$ cat src/rtl/mem_access_pkg.sv
// Shared encodings and byte-lane helpers for the RAM access front end.
package mem_access_pkg;

  localparam logic [1:0] SIZE_BYTE = 2'b00;
  localparam logic [1:0] SIZE_HALF = 2'b01;
  localparam logic [1:0] SIZE_WORD = 2'b10;

  typedef enum logic {
    SRC_FETCH = 1'b0,
    SRC_DATA  = 1'b1
  } src_e;

  // Size 2'b11 falls through to full-word lanes.
  function automatic logic [3:0] write_en_lookup(input logic [1:0] size, input logic [1:0] off);
    case (size)
      SIZE_BYTE: return 4'b0001 << off;
      SIZE_HALF: return off[1] ? 4'b1100 : 4'b0011;
      default:   return 4'b1111;
    endcase
  endfunction

  function automatic logic is_misaligned(input logic [1:0] size, input logic [1:0] off);
    case (size)
      SIZE_BYTE: return 1'b0;
      SIZE_HALF: return off[0];
      default:   return off != 2'b00;
    endcase
  endfunction

endpackage

$ cat src/rtl/mem_load_align.sv
// Picks the addressed byte/half/word out of a RAM word and sign- or zero-extends it.
module mem_load_align
  import mem_access_pkg::*;
#(
  parameter int DATA_WIDTH = 32
) (
  input  logic [DATA_WIDTH-1:0] ram_dout,
  input  logic [1:0]            off,
  input  logic [1:0]            size,
  input  logic                  is_unsigned,
  output logic [DATA_WIDTH-1:0] rdata
);

  function automatic logic [DATA_WIDTH-1:0] extend_byte(input logic signed [7:0] v, input logic uns);
    return uns ? DATA_WIDTH'($unsigned(v)) : DATA_WIDTH'(v);
  endfunction

  function automatic logic [DATA_WIDTH-1:0] extend_half(input logic signed [15:0] v, input logic uns);
    return uns ? DATA_WIDTH'($unsigned(v)) : DATA_WIDTH'(v);
  endfunction

  logic signed [7:0]  byte_sel;
  logic signed [15:0] half_sel;

  always_comb begin
    byte_sel = ram_dout[8*off +: 8];
    half_sel = ram_dout[16*off[1] +: 16];
    case (size)
      SIZE_BYTE: rdata = extend_byte(byte_sel, is_unsigned);
      SIZE_HALF: rdata = extend_half(half_sel, is_unsigned);
      default:   rdata = ram_dout;
    endcase
  end

endmodule

$ cat src/rtl/ram_access_arbiter.sv
// Single-port RAM front end: arbitrates fetch vs load/store, aligns stores,
// and returns aligned load data one cycle after grant.
module ram_access_arbiter
  import mem_access_pkg::*;
#(
  parameter int ADDR_WIDTH = 14,
  parameter int DATA_WIDTH = 32
) (
  input  logic                  clk,
  input  logic                  reset_n,
  input  logic                  ifetch_req,
  input  logic [ADDR_WIDTH+1:0] ifetch_addr,
  output logic                  ifetch_ack,
  output logic                  ifetch_rvalid,
  output logic [DATA_WIDTH-1:0] ifetch_rdata,
  input  logic                  data_req,
  input  logic                  data_we,
  input  logic [1:0]            data_size,
  input  logic                  data_unsigned,
  input  logic [ADDR_WIDTH+1:0] data_addr,
  input  logic [DATA_WIDTH-1:0] data_wdata,
  output logic                  data_ack,
  output logic                  data_rvalid,
  output logic [DATA_WIDTH-1:0] data_rdata,
  output logic                  data_misaligned,
  output logic [ADDR_WIDTH-1:0] ram_addr,
  output logic [DATA_WIDTH-1:0] ram_din,
  output logic [3:0]            ram_write_en,
  input  logic [DATA_WIDTH-1:0] ram_dout
);

  function automatic logic [DATA_WIDTH-1:0] store_data(input logic [1:0] size,
                                                        input logic [DATA_WIDTH-1:0] wdata);
    case (size)
      SIZE_BYTE: return {4{wdata[7:0]}};
      SIZE_HALF: return {2{wdata[15:0]}};
      default:   return wdata;
    endcase
  endfunction

  src_e       last_contend;
  logic       grant_data_p0;
  logic       grant_fetch_p0;
  logic       both_req_p0;
  logic       mis_p0;
  logic [1:0] off_p0;

  logic       rd_vld_p1;
  src_e       src_p1;
  logic [1:0] off_p1;
  logic [1:0] size_p1;
  logic       uns_p1;
  logic       mis_vld_p1;
  logic [DATA_WIDTH-1:0] load_aligned_p1;

  logic [1:0] unused_ifetch_off;
  assign unused_ifetch_off = ifetch_addr[1:0];

  // ---- p0: arbitration and RAM request in the grant cycle ----
  always_comb begin
    off_p0         = data_addr[1:0];
    mis_p0         = is_misaligned(data_size, off_p0);
    both_req_p0    = ifetch_req && data_req;
    grant_data_p0  = reset_n && data_req && (!ifetch_req || last_contend == SRC_FETCH);
    grant_fetch_p0 = reset_n && ifetch_req && !grant_data_p0;
  end

  assign ifetch_ack   = grant_fetch_p0;
  assign data_ack     = grant_data_p0;
  assign ram_addr     = grant_data_p0 ? data_addr[ADDR_WIDTH+1:2] : ifetch_addr[ADDR_WIDTH+1:2];
  assign ram_din      = store_data(data_size, data_wdata);
  assign ram_write_en = (grant_data_p0 && data_we && !mis_p0)
                        ? write_en_lookup(data_size, off_p0) : 4'b0000;

  always_ff @(posedge clk or negedge reset_n) begin
    if (!reset_n) begin
      last_contend <= SRC_FETCH;
      rd_vld_p1    <= 1'b0;
      src_p1       <= SRC_FETCH;
      off_p1       <= 2'b00;
      size_p1      <= SIZE_BYTE;
      uns_p1       <= 1'b0;
      mis_vld_p1   <= 1'b0;
    end else begin
      if (both_req_p0) last_contend <= grant_data_p0 ? SRC_DATA : SRC_FETCH;
      rd_vld_p1  <= grant_fetch_p0 || (grant_data_p0 && !data_we && !mis_p0);
      mis_vld_p1 <= grant_data_p0 && mis_p0;
      if (grant_fetch_p0 || grant_data_p0) begin
        src_p1  <= grant_data_p0 ? SRC_DATA : SRC_FETCH;
        off_p1  <= off_p0;
        size_p1 <= data_size;
        uns_p1  <= data_unsigned;
      end
    end
  end

  // ---- p1: read return, aligned from the RAM output ----
  mem_load_align #(.DATA_WIDTH(DATA_WIDTH)) u_load_align (
    .ram_dout    (ram_dout),
    .off         (off_p1),
    .size        (size_p1),
    .is_unsigned (uns_p1),
    .rdata       (load_aligned_p1)
  );

  assign ifetch_rvalid   = rd_vld_p1 && (src_p1 == SRC_FETCH);
  assign data_rvalid     = rd_vld_p1 && (src_p1 == SRC_DATA);
  assign ifetch_rdata    = ifetch_rvalid ? ram_dout : '0;
  assign data_rdata      = data_rvalid ? load_aligned_p1 : '0;
  assign data_misaligned = mis_vld_p1;

endmodule
$ cat config.mk
export PLATFORM = asap7
export DESIGN_NAME = ram_access_arbiter
export DESIGN_NICKNAME = d
export VERILOG_FILES = /design/src/rtl/mem_access_pkg.sv /design/src/rtl/mem_load_align.sv /design/src/rtl/ram_access_arbiter.sv
export SDC_FILE = /design/constraint.sdc
export NUM_CORES = 1
export LEC_CHECK = 0
export BUFFER_PORTS_ARGS = -buffer_cell BUFx2_ASAP7_75t_R
export CAP_MARGIN = 20
export CORE_ASPECT_RATIO = 0.7
export CORE_UTILIZATION = 39
export CORNER = WC
export CTS_BUF_LIST = BUFx8_ASAP7_75t_R
export CTS_CLUSTER_SIZE = 40
export DETAILED_ROUTE_END_ITERATION = 8
export HOLD_SLACK_MARGIN = 2.0
export PLACE_DENSITY_LB_ADDON = 0.08
export SETUP_SLACK_MARGIN = 30.0
export SKIP_CTS_REPAIR_TIMING = 1
export SYNTH_ARGS = -nofsm -noshare
export SYNTH_HDL_FRONTEND = slang
export SYNTH_SLANG_ARGS = --single-unit
$ cat constraint.sdc
# times in ps, capacitances in fF
create_clock -name clk -period 310 [get_ports clk]
set_input_delay 15.5 -clock clk [delete_from_list [all_inputs] [get_ports clk]]
set_output_delay 15.5 -clock clk [all_outputs]
set_load 0.5 [all_outputs]
==> metrics.txt <==
Routed Wire Length=1.30 mm; initial drt markers=77; Hold Fails Final Rpt=0; crit-path max FO=17; post-route DRC violation count=0; grt ovf=0; Area after DPL=53.0 um2; CTS tree=built; hold_sp=data_addr[1]; sequential fraction of the synthesis area=0.0962; Unique masters post-synth=24; RSZ-0062 raised after global routing=yes; failing checks=setup timing; GRT Total Usage=0.103; Final setup viols=86; Clock Latency Late Sink=59 ps; First-pass DRT Iterations=2; Total Power=238 uW; Port-buffer cells=220; Synthesis Warnings=1; critical path launch point=off_p1[1]; Crit path max-delay family=compound AO/OA/AOI/OAI gates; layout cell share with drive strength beyond 1=0.706; vias in the first global route=4004; Post-synth top cells=AND2x2 (71), AO21x1 (63), AND3x1 (45); Syn Area/Cell=0.106 um2; period utilization=1.43; I/O Pins=223; FFs w/ async S/R, synth=1.00; Starting Density=0.400; die area=134 um2; max incr delay on CP=119 ps; crit path kind=flop to output port; Die Y=9.98 um; clk buf depth=2; R2R depth=5; final core occ=0.651; largest net degree at the start of global routing=35; Post-DRT Antenna Nets=0; post-synth top area cell=AND2x2; Main synth FF type=DFFASRHQNx1; crit path cell chain=AND2x4 -> AO21x1 -> AO22x2 -> BUFx6f -> OA21x2 -> BUFx2; per-cell routed wire length=2.04 um; placed cell count=614; DP Worst Slack=-63.8 ps; worst vdd ir=0.00155 V; crit path DAT=428 ps; Worst slew margin=0.567; P per Cell Area=4110 nW/um2; Area growth syn-to-layout=63.0%; Crit path depth=6; vias per std cell=6.82; Leakage=0.886 uW; Antenna diodes=0; HPWL Detailed=977 um; htree depth=1; final worst path period need=444 ps; max frequency=2.25 GHz; Slowest-stage cell, CP=DFFASRHQNx1; first-pass GRT wire length=1.83 mm; fin. max-slew vios=0; Core Region=88.8 um2; Hold Crit Depth=2; max-cap viol count=0; clock sink total=9; post-synth design cell area=35.5 um2; most frequent cell after synthesis=AND2x2; CP Launch Type=flop; ranking of synthesized cells by area=AND2x2 (18%), AO21x1 (16%), AND3x1 (11%), OA21x2 (10%), OA31x2 (9.9%); CTS Buf Count=3; CTS root buf=BUFx8; synthesized instance count=335; Vias=4339; FF-to-FF Start=last_contend; top-area cell type share of the netlist area=0.175; Crit path buffers/inverters=2; status=finished, violations left; critical path data required time=295 ps; min-delay worst type=input port to flop; Final Cell Area=57.8 um2; Crit. End Element=output port; Die Width=13.4 um; Worst-path clk slew=17 ps; Seq cells post-synth=9; Worst-Margin Slew=139 ps; Std-Cell Rows=29; GPL Wtd Cong=0.572; nets=683; final worst slack=-134 ps; clock skew=0.129 ps; fin cells=636; # fillers=564
[cell usage in the layout, fill, tap and decap left out, types with 2 or more instances in the layout]
master       instances
AND2x2              56
NOR2x1               4
AND2x4              16
BUFx8                3
BUFx3               57
DFFASRHQNx1          9
AND4x1               5
AO21x1              61
AO22x1              16
TIEHIx1              9
AND3x1              44
BUFx6f              14
AO21x2               2
NAND2x1             10
OA21x2              35
BUFx12f              3
BUFx2              191
OA31x2              16
XOR2x2               2
INVx1               10
[worst paths after layout]
kind,end,slack [ps]
max reg2reg,rd_vld_p1,-0.8
max in group asynchronous,uns_p1,269
max,data_rdata[10],-134
min in group asynchronous,size_p1[1],15
min reg2reg,uns_p1,120
min,off_p1[1],5
[cell families after synthesis]
| logic type | share of synthesized area |
|---|---|
| buf+inv | 0.120 |
| compound gates | 0.425 |
| xor+xnor | 0.0136 |
| simple gates | 0.344 |
| flops | 0.0962 |
| other cells | 0.00123 |
[registers in the layout (all words and copies together), names as in the netlist]
register	count
src_p1	1
uns_p1	1
last_contend	1
rd_vld_p1	1
off_p1	2
size_p1	2
data_misaligned	1
[cell type report]
type,count,area (um2),area share
timing repair inverter,1,0.0875,0.00151
timing repair buffer,269,22.3,0.385
sequential,9,3.41,0.0590
clock inverter,1,0.0437,0.000756
multi-input combinational,274,28.8,0.497
tie,9,0.394,0.00681
inverter,12,0.642,0.0111
clock buffer,3,0.525,0.00908
tap,58,1.69,0.0292
[routing by layer]
layer / vias to the layer above / global-route usage / wire length, um
M2: 2169 / 0.232 / 477
M5: 0 / 0.0467 / 115
M3: 386 / 0.177 / 511
M6: 0 / 0 / 0
M7: - / 0 / 0
M1: 1654 / - / -
M4: 130 / 0.0547 / 192
[stage by stage]
step                      TNS, ps  hold WS (ps)
final                       -6022          4.71
after global placement      -2028          56.2
after detailed placement    -2180          56.9
after floorplan              -736         -12.7
after CTS                   -6352         -8.09
after global routing        -6802          3.18
[report_power, final]
group | leakage, uW | switching, uW | internal, uW | total [uW]
registers | 0.0221 | 3.72 | 25.8 | 29.6
clock network | 0.0103 | 10.8 | 26.1 | 36.9
logic | 0.854 | 68.9 | 101 | 171
No activity file was read; power rests on OpenSTA's default activity.
